--- src/rtl/mmu.sv ---
// mmu -- single-level segment translation unit.
//
// A 16-entry segment table maps the top nibble of a 24-bit virtual address
// onto a 4-bit physical segment. The 20-bit offset passes through unchanged.
// Translation is registered: one result per clock, one cycle of latency, and
// no combinational path from addr_a to addr_b.
//
// Parameters
//   LEVEL     cache-hierarchy level served. 0 gives an identity reset mapping.
//             Any other value flips the segment MSB (pseg = i ^ 4'h8).
//
// Ports
//   clk       rising-edge clock for all state
//   rst       synchronous, active-high reset
//   addr_a    [23:0] virtual address to translate
//   addr_b    [23:0] translated physical address (registered)
//   fault     1 = last translated address hit an invalid segment (registered)
//   cfg_we    table write strobe, one cycle per write
//   cfg_idx   [3:0]  table entry to write
//   cfg_pseg  [3:0]  physical segment to store
//   cfg_valid         valid bit to store
module mmu #(
  parameter int LEVEL = 0
) (
  input  logic        clk,
  input  logic        rst,
  input  logic [23:0] addr_a,
  output logic [23:0] addr_b,
  output logic        fault,
  input  logic        cfg_we,
  input  logic [3:0]  cfg_idx,
  input  logic [3:0]  cfg_pseg,
  input  logic        cfg_valid
);

  // Reset mapping: identity for level 0, MSB-flipped for every other level.
  localparam logic [3:0] RST_XOR = (LEVEL == 0) ? 4'h0 : 4'h8;

  logic [3:0]  r_pseg [16];
  logic [15:0] r_valid;
  logic [23:0] r_addr_b;
  logic        r_fault;

  logic [3:0]  w_vseg;
  logic [3:0]  w_pseg;
  logic        w_hit;

  assign w_vseg = addr_a[23:20];
  assign w_pseg = r_pseg[w_vseg];
  assign w_hit  = r_valid[w_vseg];

  // The lookup reads the table as it stands before this edge. A write to the
  // same entry in the same cycle is seen only from the next edge onwards.
  always_ff @(posedge clk) begin
    if (rst) begin
      r_addr_b <= 24'h000000;
      r_fault  <= 1'b0;
      r_valid  <= 16'hFFFF;
      for (int i = 0; i < 16; i++) begin
        r_pseg[i] <= 4'(i) ^ RST_XOR;
      end
    end else begin
      if (w_hit) begin
        r_addr_b <= {w_pseg, addr_a[19:0]};
        r_fault  <= 1'b0;
      end else begin
        r_addr_b <= 24'h000000;
        r_fault  <= 1'b1;
      end
      if (cfg_we) begin
        r_pseg[cfg_idx]  <= cfg_pseg;
        r_valid[cfg_idx] <= cfg_valid;
      end
    end
  end

  assign addr_b = r_addr_b;
  assign fault  = r_fault;

endmodule

--- config.mk ---
export PLATFORM = ihp-sg13g2
export DESIGN_NAME = mmu
export DESIGN_NICKNAME = d
export VERILOG_FILES = /design/src/rtl/mmu.sv
export SDC_FILE = /design/constraint.sdc
export NUM_CORES = 1
export LEC_CHECK = 0
export BUFFER_PORTS_ARGS = -buffer_cell sg13g2_buf_1
export CORE_MARGIN = 25
export CORE_UTILIZATION = 30
export CTS_CLUSTER_SIZE = 5
export DETAILED_ROUTE_END_ITERATION = 12
export SLEW_MARGIN = 20
export SYNTH_ARGS = -nofsm -noshare
export SYNTH_HDL_FRONTEND = slang
export SYNTH_SLANG_ARGS = --single-unit
--- constraint.sdc ---
create_clock -name clk -period 1.8 [get_ports clk]
set_input_delay 0.54 -clock clk [delete_from_list [all_inputs] [get_ports clk]]
set_output_delay 0.54 -clock clk [all_outputs]
set_load 0.05 [all_outputs]
Word level (Yosys, flattened, before mapping)
Memories as Yosys holds them, arrays and structs flattened. A register that Yosys moved wholly into a read port is not among the register bits.
Index checks and enable logic that the tools add are counted.
{"block": "totals", "register_bits": 41, "mem_bits_rw": 64, "elab_cells": 25, "output_inout_bits": 25, "memories": 1, "input_bits": 36}
{"name": "r_pseg", "words": 16, "width": 4, "rd": 1, "rd_ports_with_merged_regs": 1, "write_ports": 16, "line_no": "39", "text": "logic [3:0] r_pseg [16];"}
{"block": "classes", "reduce_logical": 3, "muxes": 14, "magnitude_cmp": 3, "n_bitwise": 1}
{"op": "16-bit bitwise mux", "n": 1}
{"op": "4-bit by 5-bit less-than comparator with 1-bit output, second input constant", "n": 2}
{"op": "1-bit two-way mux", "n": 9}
{"op": "4-bit two-way mux", "n": 2}
{"op": "1-bit binary-select mux with 4-bit select", "n": 1}
{"op": "1-bit demux with 4-bit select", "n": 1}
{"op": "4-bit by 1-bit greater-or-equal comparator with 1-bit output, second input constant", "n": 1}
{"op": "4-bit OR reduction", "n": 1}
{"op": "2-bit OR reduction", "n": 1}
{"op": "1-bit logical AND", "n": 1}
{"op": "1-bit NOT", "n": 1}

Longest topological paths before layout
Gate-level depths: netlist of the first run.
{"block": "depth", "depth_word": 5, "ltp_mapped": 9, "mapped_depth_nobuf": 5}

Worst setup path before layout of the first run
Ideal clock, no wire load.
{"block": "synth_timing", "kind": "in2reg", "startpoint": "input addr_a[22]", "endpoint": "register r_addr_b[23] (netlist: addr_b[23]), read port of r_pseg", "arrival_time_ns": 1.336, "stages": 8, "n_path_buf": 3, "required_ns": 1.684, "slack_ns": 0.348, "setup_time_ns": 0.116, "cell_sequence": "buf_16 -> mux2_1 -> or3_1 -> nand4_1 -> o21ai_1 -> buf_8 -> buf_16 -> and2_1"}
{"block": "synth_between", "elab_chain_len": 4}
{"item": "start: declaration", "line_no": "27", "text": "input logic [23:0] addr_a,"}
{"item": "1-bit binary-select mux with 4-bit select", "line_no": "50", "text": "assign w_hit = r_valid[w_vseg];"}
{"item": "1-bit two-way mux (implied by the code)", "line_no": "50"}
{"item": "1-bit NOT (no line)"}
{"item": "2-bit OR reduction (no line)"}
{"item": "end: declaration", "line_no": "41", "text": "logic [23:0] r_addr_b;"}
Several ways; a longest one is shown, not always the timed one. The select of a mux whose other input is x is not followed.
A chain may end at the register's enable or synchronous reset.

Worst setup path in the final report of the first run
{"block": "layout_timing", "startpoint": "input addr_a[20]", "endpoint": "register r_addr_b[22] (netlist: addr_b[22]), read port of r_pseg"}
Same word-level chain as after synthesis.

==> results of run 1 <==
## critical path: cells and delay by family
family,cells,cell delay [ps]
and+or+nand+nor,2,190
buffers and inverters,3,560
AOI/OAI and AO/OA,1,90
muxes,1,250
## power groups by stage
stage	logic, uW	registers [uW]	clock network [uW]
after floorplan	230	3170	0
after global placement	353	3120	0
after detailed placement	355	3120	0
after CTS	357	3090	2060
after global routing	390	3090	2140
final	356	3090	2020
## routing by layer
metal / GRT usage / vias up
Metal1: - / 1925
Metal2: 0.1103 / 1530
Metal3: 0.07768 / 43
Metal4: 0.0009370 / 0
Metal5: 0 / -
## registers in the layout, summed over array words and instances, names as in the netlist
| name | flops |
|---|---|
| fault | 1 |
| r_valid | 16 |
| addr_b | 24 |
| r_pseg | 64 |
## kinds of logic (layout without fill, tap and decap cells)
family          Yosys count  count (layout)  share of synthesized area
flops                   105             105                     0.5475
other cells               1             105                  0.0007725
compound gates           58              58                    0.05676
mux                      71              71                     0.1732
simple gates            169             169                     0.1615
buf+inv                  40             145                    0.06026
## through the flow
step | hold slack [ps] | power [uW] | utilization
finish | 310.3 | 5465 | 0.3692
global placement | 294.3 | 3472 | 0.3434
global route | 325.9 | 5628 | 0.3692
CTS | 309.4 | 5508 | 0.3692
detailed placement | 300.0 | 3474 | 0.3434
floorplan | 283.3 | 3404 | -
## cell usage after synthesis (all sizes together)
cell / number / share of area
dfrbpq: 105 / 0.55
mux2: 54 / 0.10
or2: 48 / 0.046
nand2: 41 / 0.032
buf: 39 / 0.060
a21oi: 33 / 0.032
and2: 24 / 0.023
o21ai: 21 / 0.020
nand2b: 18 / 0.019
mux4: 17 / 0.069
nor2: 17 / 0.017
nand3: 9 / 0.0087
a22oi: 4 / 0.0046
nor3: 4 / 0.0070
nand4: 3 / 0.0035
nor2b: 2 / 0.0019
or3: 2 / 0.0027
inv: 1 / 0.00058
nand3b: 1 / 0.0014
tiehi: 1 / 0.00077
## path summary, 6_finish.rpt
check / endpoint / start
setup / recovery: addr_b[22] / addr_a[20]
setup reg to reg: addr_b[4] / r_valid[10]
hold / removal: r_pseg[9][2] / r_pseg[9][2]
hold reg to reg: r_pseg[9][2] / r_pseg[9][2]
## area by class of cell
cell class                      count  area share
Clock buffer                       17     0.06627
Clock inverter                      7    0.003370
Inverter                            1   0.0004814
Multi-Input combinational cell    298      0.3253
Sequential cell                   105      0.4549
Tie cell                          105     0.06739
Timing Repair Buffer              120     0.08232
==> out/qor.log, run 1 <==
qor: outcome.run_status complete, but fails checks
qor: outcome.violations fanout limit
qor: worst_setup_path.critical_path_class primary input to flip-flop
qor: pwr.power.density 483.3 nW/um2
qor: timing.fin_ws 345.1 ps
qor: synth.synth.lib_cells_used.distinct 26
qor: synth.ys_seq_elements 105
qor: worst_setup_path.r2r_setup_slk 670 ps
qor: timing.timing_worst_slew_pin_value 311.1 ps
qor: synth.postSynthAreaPerCell 21.16 um2
qor: clocking.clock_tree.buffer_depth 2
qor: timing.grt_setup_unrepaired no
qor: synth.synth_sequential_area_ratio 0.5475
qor: worst_setup_path.critPathSlowestCell mux4_1
qor: placement.dp_cells 629
qor: cells_and_area.multiInputGateArea 3678 um2
qor: worst_setup_path.r2r.worst_path.cells 7
qor: timing.number_of_hold_violations_in_the_final_report 0
qor: clocking.post-cts-setup-buffer-count 0
qor: drt.metal2_length 8906 um
qor: drt.drc 0
qor: cells_and_area.register_area 5144 um2
qor: pwr.p_seq_frac 0.566
qor: worst_setup_path.worst_path_required_time 1980 ps
qor: timing.maxClockFrequency 687.3 MHz
qor: synth.netlist_area 9395 um2
qor: pwr.irDropWorstVdd 6.398 mV
qor: clocking.cts.reportedPaths.clkPinSlew 30 ps
qor: clocking.worst_skew_pair_latency 300 ps
qor: drt.route.vias.total 3498
qor: timing.fin_crit 1455 ps
qor: clocking.clock_sinks 105
qor: flow_run.max_cap_violation_count 0
qor: drt.routed_via_density 5.357
qor: floorplan.floorplan.core_area 30630 um2
qor: floorplan.effective_utilization_at_floorplan 0.3067
qor: cells_and_area.n_antenna_cell 0
qor: synth.synth_cells 444
qor: global_routing.global_route.usage.total 0.04638
qor: placement.post-place-ws 40.51 ps
qor: pwr.netSwitchingFraction 0.1662
qor: worst_setup_path.cp_max_fo 7
qor: floorplan.core.rowCount 46
qor: timing.pins_over_their_fanout_limit 1
qor: worst_setup_path.critPathArrivalTime 1640 ps
qor: min_path.whs_path_depth 2
qor: drt.metal3RoutedLength 8136 um
qor: clocking.cts_tree built
qor: placement.finalWeightedCongestion 0.5393
qor: clocking.cts_repair_resize_count 0
qor: global_routing.grt_first_pass_wirelength 26270 um
qor: clocking.tritoncts.num_buffers 17
qor: global_routing.grt_remaining_overflow 0
qor: pwr.static_leakage 1.267 uW
qor: drt.detail_route.wl_per_cell 26.54 um
qor: placement.io_buffers 60
qor: timing.maxSlewViolCount 0
qor: pwr.clock_power_share 0.369
qor: worst_setup_path.crit_path_frequent_cell buf_2
qor: cells_and_area.layout_common_cells dfrbpq_1, tiehi, buf_1
qor: cells_and_area.layoutNonFillerInstCount 653
qor: drt.maxUsedRoutingLayer Metal4
qor: global_routing.grt_max_degree 17
qor: floorplan.boundaryPins 61
qor: drt.route.final.wire_length 17330 um
qor: cells_and_area.drive_above_1_share 0.07351
qor: cells_and_area.post-route-cell-area 11310 um2
qor: clocking.h-tree-depth 4
qor: timing.final.setup.tns 0 ps
qor: floorplan.die_h 227.0 um
qor: clocking.post_cts_hold_buffer_count 0
qor: clocking.cts-root-buf buf_8
qor: placement.postPlaceCellArea 10520 um2
qor: timing.worst_slew_margin_rel 0.8759
qor: pwr.power.switching 908.3 uW
qor: worst_setup_path.critPathLaunchType primary input
qor: drt.wl_metal4 288 um
qor: timing.setup-violations-final 0
qor: floorplan.die_area 51510 um2
qor: floorplan.tap-cell-count 0
qor: cells_and_area.fillers 1927
qor: pwr.cell_internal_pwr 4555 uW
qor: timing.worst_clock_skew 10.49 ps
qor: cells_and_area.finish.net_count 684
qor: worst_setup_path.cp_slowest_stage_delay 250 ps
qor: drt.drt_iter0_drc 174
qor: worst_setup_path.cp-end-kind flip-flop
qor: global_routing.initial_antenna_violation_count 0
qor: worst_setup_path.crit_path_cell_trace buf_1 > buf_2 > buf_2 > mux4_1 > a22oi_1 > nand3_1 > and2_1
qor: drt.detail_route.first_pass.iterations 4
qor: min_path.hold_path.class flip-flop to flip-flop
qor: timing.fin_crit_sh 0.8083
qor: floorplan.die_width 227.0 um
qor: cells_and_area.areaGrowthSynthToFinish 20.35%
qor: synth.ys_warn_count 2
qor: pwr.power.share.combinational 0.065
qor: placement.place_hpwl 13770 um
qor: drt.final_antenna_net_count 0
qor: global_routing.via_count_of_the_first_global_routing_pass 3713
Note: power is estimated with default switching activity, not from simulation.
==> inputs of run 2 (changes only) <==
==> constraint.sdc (replaced) <==
create_clock -name clk -period 1.4 [get_ports clk]
set_input_delay 0.42 -clock clk [delete_from_list [all_inputs] [get_ports clk]]
set_output_delay 0.42 -clock clk [all_outputs]
set_load 0.05 [all_outputs]
==> run 2 against run 1 <==
The run still ends with fanout limit unresolved; sequential power increased by 28%; sequential cell count unchanged; total power is 30% higher; combinational power up 40%; utilization is 1.2 points higher; final cell count grew 3.4%; hold slack got worse by 50 ps; wire length down 0.33%; count of clock-buffer cells in the layout stayed put; sequential share of layout area down 1.4 points; final area grew 3.3%.
==> out/qor.log, run 2 (synthesized netlist as in run 1, its figures left out) <==
qor: floorplan.effective_utilization_at_floorplan 0.3067 [unchanged]
qor: cells_and_area.drive_above_1_share 0.08741 [was 0.07351]
qor: drt.detail_route.wl_per_cell 25.59 um [was 26.54 um]
qor: clocking.h-tree-depth 4 [unchanged]
qor: global_routing.initial_antenna_violation_count 0 [unchanged]
qor: worst_setup_path.buffers_inverters_on_critical_path 3 [unchanged]
qor: global_routing.via_count_of_the_first_global_routing_pass 3817 [was 3713]
qor: pwr.power.density 607.0 nW/um2 [was 483.3 nW/um2]
qor: cells_and_area.multiInputGateArea 3678 um2 [unchanged]
qor: timing.hold_slack 260.2 ps [was 310.3 ps]
qor: worst_setup_path.crit_path_cell_trace buf_1 > buf_1 > buf_4 > mux4_1 > a22oi_1 > nand3_1 > and2_1 [was buf_1 > buf_2 > buf_2 > mux4_1 > a22oi_1 > nand3_1 > and2_1]
qor: clocking.cts_repair_resize_count 0 [unchanged]
qor: worst_setup_path.worst_path_dominant_cell_family buffers and inverters [unchanged]
qor: timing.fin_crit_sh 0.8678
qor: worst_setup_path.crit_path_frequent_cell buf_1 [was buf_2]
qor: timing.worst_clock_skew 4.982 ps [was 10.49 ps]
qor: placement.io_buffers 60 [unchanged]
qor: timing.timing_worst_slew_pin_value 248.8 ps [was 311.1 ps]
qor: global_routing.grt_first_pass_wirelength 26810 um [was 26270 um]
qor: floorplan.tap-cell-count 0 [unchanged]
qor: cells_and_area.areaGrowthSynthToFinish 24.30% [was 20.35%]
qor: floorplan.die_width 227.0 um [unchanged]
qor: drt.routed_via_density 5.252 [was 5.357]
qor: flow_run.max_cap_violation_count 0 [unchanged]
qor: worst_setup_path.critPathArrivalTime 1400 ps [was 1640 ps]
qor: floorplan.floorplan.core_area 30630 um2 [unchanged]
qor: clocking.clock_tree.buffer_depth 2 [unchanged]
qor: clocking.worst_skew_pair_latency 300 ps [about the same]
qor: clocking.post-cts-setup-buffer-count 0 [unchanged]
qor: cells_and_area.largest_reg_flops 64 [unchanged]
qor: clocking.cts_tree built [unchanged]
qor: clocking.post_cts_hold_buffer_count 0 [unchanged]
qor: floorplan.die_area 51510 um2 [unchanged]
qor: placement.place_hpwl 13840 um [was 13770 um]
qor: worst_setup_path.cp-end-kind flip-flop [unchanged]
qor: drt.route.vias.total 3545 [was 3498]
qor: timing.fin_crit 1215 ps
qor: timing.fin_ws 185.0 ps [was 345.1 ps]
qor: global_routing.grt_max_degree 17 [unchanged]
qor: drt.detail_route.first_pass.iterations 4 [unchanged]
qor: placement.postPlaceCellArea 10890 um2 [was 10520 um2]
qor: pwr.irDropWorstVdd 4.147 mV [was 6.398 mV]
qor: cells_and_area.fillers 1911 [was 1927]
qor: cells_and_area.n_antenna_cell 0 [unchanged]
qor: timing.maxClockFrequency 823.1 MHz
qor: worst_setup_path.cp_max_fo 6 [was 7]
qor: cells_and_area.finish.net_count 706 [was 684]
qor: placement.finalWeightedCongestion 0.5399 [was 0.5393]
qor: cells_and_area.most_common_library_cell_in_the_layout_ignoring_fill_and_taps buf_1
qor: cells_and_area.post-route-cell-area 11680 um2 [was 11310 um2]
qor: cells_and_area.layout_common_cells buf_1, dfrbpq_1, tiehi [was dfrbpq_1, tiehi, buf_1]
qor: placement.post-place-ws -128.0 ps [was 40.51 ps]
qor: timing.setup-violations-final 0 [unchanged]
qor: worst_setup_path.critPathLaunchType primary input [unchanged]
qor: worst_setup_path.critical_path_class primary input to flip-flop [unchanged]
qor: floorplan.core.rowCount 46 [unchanged]
qor: drt.route.final.wire_length 17270 um [was 17330 um]
qor: cells_and_area.register_area 5144 um2 [unchanged]
qor: outcome.violations fanout limit [unchanged]
qor: drt.final_antenna_net_count 0 [unchanged]
qor: timing.worst_slew_margin_rel 0.9008 [was 0.8759]
qor: clocking.cts-root-buf buf_8 [unchanged]
qor: drt.drc 0 [unchanged]
qor: min_path.hold_path.class primary input to flip-flop [was flip-flop to flip-flop]
qor: floorplan.boundaryPins 61 [unchanged]
qor: clocking.tritoncts.num_buffers 17 [unchanged]
qor: global_routing.grt_remaining_overflow 0 [unchanged]
qor: pwr.total_power 7088 uW [was 5465 uW]
qor: worst_setup_path.critPathSlowestCell mux4_1 [unchanged]
qor: worst_setup_path.cp_slowest_stage_delay 230 ps [was 250 ps]
qor: clocking.clock_sinks 105 [unchanged]
qor: timing.pins_over_their_fanout_limit 1 [unchanged]
qor: timing.grt_setup_unrepaired no [unchanged]
qor: global_routing.global_route.usage.total 0.04667 [was 0.04638]
qor: worst_setup_path.worst_path_required_time 1590 ps [was 1980 ps]
qor: clocking.cts.reportedPaths.clkPinSlew 30 ps [about the same]
qor: floorplan.die_h 227.0 um [unchanged]
qor: drt.drt_iter0_drc 135 [was 174]
qor: pwr.static_leakage 1.247 uW [was 1.267 uW]
qor: timing.maxSlewViolCount 0 [unchanged]
qor: outcome.run_status complete, but fails checks [unchanged]
qor: timing.number_of_hold_violations_in_the_final_report 0 [unchanged]
qor: cells_and_area.largest_register r_pseg [unchanged]
==> run 2: cell type report <==
class                      count  share of cell area
timing repair buffer         142              0.1114
multi-input combinational    298              0.3149
inverter                       1           0.0004661
clock inverter                 7            0.003263
sequential                   105              0.4405
tie                          105             0.06526
clock buffer                  17             0.06417
==> run 2: layer usage <==
metal   track usage  routed length, um
Metal4            0                220
Metal5            0                 14
Metal2       0.1105               8813
Metal3      0.07927               8226
==> run 2: power breakdown <==
part | switching, uW | internal [uW] | total [uW]
Sequential | 17.3 | 3960 | 3970
Clock | 887 | 1730 | 2610
Combinational | 292 | 207 | 499
==> run 2: metrics by stage <==
step	std cells	util	TNS [ps]
floorplan	548	-	0
global placement	651	0.3555	-2062
detailed placement	651	0.3555	-2634
CTS	675	0.3812	0
global route	675	0.3812	0
finish	675	0.3812	0
==> run 2: worst reg2reg max path, delay by kind of cell, from the launching register on <==
family / cells / stage delay [ps]
and+or+nand+nor: 3 / 290
buffers and inverters: 2 / 210
DFF: 1 / 180
AOI/OAI and AO/OA: 1 / 170
muxes: 1 / 100
==> run 2: final timing paths <==
kind | cells after the start | to | start | slack (ps)
hold reg to reg | 2 | r_pseg[6][3] | r_pseg[6][3] | 310
hold / removal | 2 | addr_b[13] | addr_a[13] | 260
setup reg to reg | 7 | addr_b[23] | r_valid[10] | 320
setup / recovery | 7 | addr_b[20] | addr_a[20] | 190
==> inputs of run 3 (changes only) <==
--- a/config.mk
+++ b/config.mk
@@ -8,6 +8,7 @@
 export BUFFER_PORTS_ARGS = -buffer_cell sg13g2_buf_1
 export CORE_MARGIN = 25
 export CORE_UTILIZATION = 30
+export CTS_BUF_LIST = sg13g2_buf_4 sg13g2_buf_8
 export CTS_CLUSTER_SIZE = 5
 export DETAILED_ROUTE_END_ITERATION = 12
 export SLEW_MARGIN = 20
==> run 3 against run 2 <==
The flow still finishes with violations (fanout limit); total power fell by 14%; clock skew decreased by 1.3 ps; maximum frequency down 5.1%; register-to-register slack is essentially flat; count of clock-buffer cells in the layout unchanged; final cell count unchanged; critical path depth stayed put; combinational power barely moved; clock power decreased by 37%; setup slack worse by 66 ps; sequential share of layout area increased by 1.4 points; critical path type unchanged.
==> out/qor.log, run 3 (synthesized netlist as in run 1, its figures left out) <==
qor: clocking.worst_skew_pair_latency 240 ps [was 300 ps]
qor: floorplan.tap-cell-count 0 [unchanged]
qor: worst_setup_path.buffers_inverters_on_critical_path 3 [unchanged]
qor: clocking.cts.reportedPaths.clkPinSlew 30 ps [about the same]
qor: drt.final_antenna_net_count 0 [unchanged]
qor: global_routing.initial_antenna_violation_count 0 [unchanged]
qor: floorplan.boundaryPins 61 [unchanged]
qor: min_path.hold_path.class flip-flop to flip-flop [was primary input to flip-flop]
qor: drt.route.vias.total 3516 [was 3545]
qor: clocking.cts_repair_resize_count 0 [unchanged]
qor: clocking.cts-root-buf buf_8 [unchanged]
qor: timing.pins_over_their_fanout_limit 1 [unchanged]
qor: timing.worst_clock_skew 3.632 ps [was 4.982 ps]
qor: floorplan.core.rowCount 46 [unchanged]
qor: worst_setup_path.critPathArrivalTime 1400 ps [about the same]
qor: global_routing.grt_remaining_overflow 0 [unchanged]
qor: pwr.power.density 540.1 nW/um2 [was 607.0 nW/um2]
qor: clocking.clock_tree.buffer_depth 2 [unchanged]
qor: floorplan.die_h 227.0 um [unchanged]
qor: placement.finalWeightedCongestion 0.5399 [unchanged]
qor: drt.metal2_length 8610 um [was 8813 um]
qor: floorplan.die_area 51510 um2 [unchanged]
qor: cells_and_area.n_antenna_cell 0 [unchanged]
qor: global_routing.via_count_of_the_first_global_routing_pass 3801 [was 3817]
qor: worst_setup_path.critPathLaunchType primary input [unchanged]
qor: cells_and_area.largest_reg_flops 64 [unchanged]
qor: placement.io_buffers 60 [unchanged]
qor: timing.setup-violations-final 0 [unchanged]
qor: timing.maxSlewViolCount 0 [unchanged]
qor: worst_setup_path.cp-end-kind flip-flop [unchanged]
qor: drt.drt_iter0_drc 156 [was 135]
qor: global_routing.grt_first_pass_wirelength 26780 um [was 26810 um]
qor: cells_and_area.largest_register r_pseg [unchanged]
qor: worst_setup_path.crit_path_frequent_cell buf_1 [unchanged]
qor: outcome.violations fanout limit [unchanged]
qor: worst_setup_path.cp_slowest_stage_delay 230 ps [about the same]
qor: drt.detail_route.wl_per_cell 25.43 um [was 25.59 um]
qor: drt.wl_metal4 321 um [was 220 um]
qor: cells_and_area.layout_common_cells buf_1, dfrbpq_1, tiehi [unchanged]
qor: outcome.run_status complete, but fails checks [unchanged]
qor: flow_run.max_cap_violation_count 0 [unchanged]
qor: clocking.cts_tree built [unchanged]
qor: placement.place_hpwl 13840 um [unchanged]
qor: floorplan.effective_utilization_at_floorplan 0.3067 [unchanged]
qor: timing.worst_slew_margin_rel 0.9028 [was 0.9008]
qor: cells_and_area.most_common_library_cell_in_the_layout_ignoring_fill_and_taps buf_1 [unchanged]
qor: timing.fin_crit_sh 0.9148 [was 0.8678]
qor: timing.fin_crit 1281 ps [was 1215 ps]
qor: placement.dp_cells 651 [unchanged]
qor: cells_and_area.areaGrowthSynthToFinish 20.59% [was 24.30%]
qor: timing.number_of_hold_violations_in_the_final_report 0 [unchanged]
qor: cells_and_area.layoutNonFillerInstCount 675 [unchanged]
qor: clocking.clock_sinks 105 [unchanged]
qor: clocking.post_cts_hold_buffer_count 0 [unchanged]
qor: floorplan.die_width 227.0 um [unchanged]
qor: cells_and_area.final_util 0.3699 [was 0.3812]
qor: clocking.h-tree-depth 4 [unchanged]
qor: drt.detail_route.first_pass.iterations 4 [unchanged]
qor: worst_setup_path.worst_path_required_time 1520 ps [was 1590 ps]
qor: timing.timing_worst_slew_pin_value 243.8 ps [was 248.8 ps]
qor: global_routing.global_route.usage.total 0.04655 [was 0.04667]
qor: cells_and_area.drive_above_1_share 0.08741 [unchanged]
qor: drt.metal3RoutedLength 8236 um [was 8226 um]
qor: drt.drc 0 [unchanged]
qor: cells_and_area.finish.net_count 706 [unchanged]
qor: clocking.post-cts-setup-buffer-count 0 [unchanged]
qor: timing.grt_setup_unrepaired no [unchanged]
qor: timing.maxClockFrequency 780.8 MHz [was 823.1 MHz]
qor: worst_setup_path.worst_path_dominant_cell_family buffers and inverters [unchanged]
qor: drt.route.final.wire_length 17170 um [was 17270 um]
qor: pwr.irDropWorstVdd 4.146 mV [was 4.147 mV]
qor: worst_setup_path.cp_max_fo 7 [was 6]
qor: worst_setup_path.crit_path_cell_trace buf_1 > buf_1 > buf_8 > mux4_1 > a22oi_1 > nand3_1 > and2_1 [was buf_1 > buf_1 > buf_4 > mux4_1 > a22oi_1 > nand3_1 > and2_1]
qor: pwr.static_leakage 1.257 uW [was 1.247 uW]
qor: floorplan.floorplan.core_area 30630 um2 [unchanged]
qor: clocking.tritoncts.num_buffers 17 [unchanged]
qor: global_routing.grt_max_degree 17 [unchanged]
qor: worst_setup_path.critPathSlowestCell mux4_1 [unchanged]
qor: worst_setup_path.critical_path_class primary input to flip-flop [unchanged]
qor: drt.routed_via_density 5.209 [was 5.252]
## run 3: cell types whose count changed in the layout (fill, tap and decap cells not counted)
cell	change
buf_16	-16
buf_8	+16
## run 3: worst register-to-register path: cells and delay by family (launching register included)
kind / cells / stage delay [ps]
compound gates: 1 / 170
buf+inv: 2 / 210
flops: 1 / 180
mux: 1 / 100
simple gates: 3 / 290
## run 3: layout make-up
class                      instances  area [um2]
clock buffer                      17       401.0
tie                              105       762.0
timing repair buffer             142        1301
inverter                           1       5.443
clock inverter                     7       38.10
sequential                       105        5144
fill                            1939       19300
multi-input combinational        298        3678
## run 3: where the power goes
| part | switching (uW) | internal (uW) |
|---|---|---|
| Combinational | 291 | 207 |
| Clock | 747 | 901 |
| Sequential | 17.4 | 3950 |
## run 3: worst paths after layout
check / start / endpoint / slack, ps / cells past startpoint
worst max-delay path: addr_a[20] / addr_b[23] / 120 / 7
worst min-delay path: r_pseg[8][0] / r_pseg[8][0] / 310 / 2
worst max register to register: r_valid[10] / addr_b[23] / 320 / 7
worst min register to register: r_pseg[8][0] / r_pseg[8][0] / 310 / 2
## run 3: stage by stage
stage / hold slack (ps) / total power, uW / setup slack [ps] / TNS (ps) / instance area [um2]
floorplan: 283.3 / 4377 / 68.18 / 0 / 10150
global placement: 293.9 / 4505 / -117.0 / -2062 / 10890
detailed placement: 297.3 / 4508 / -128.0 / -2634 / 10890
CTS: 306.2 / 6167 / 124.0 / 0 / 11330
global route: 287.7 / 6329 / 41.15 / 0 / 11330
finish: 308.9 / 6119 / 119.3 / 0 / 11330
## run 3: metal layers
layer   vias up  share of wire  global-route usage
Metal1     1965              -                   -
Metal2     1514           0.50              0.1099
Metal3       37           0.48             0.07934
Metal4        0          0.019                   0
Metal5        -              0                   0
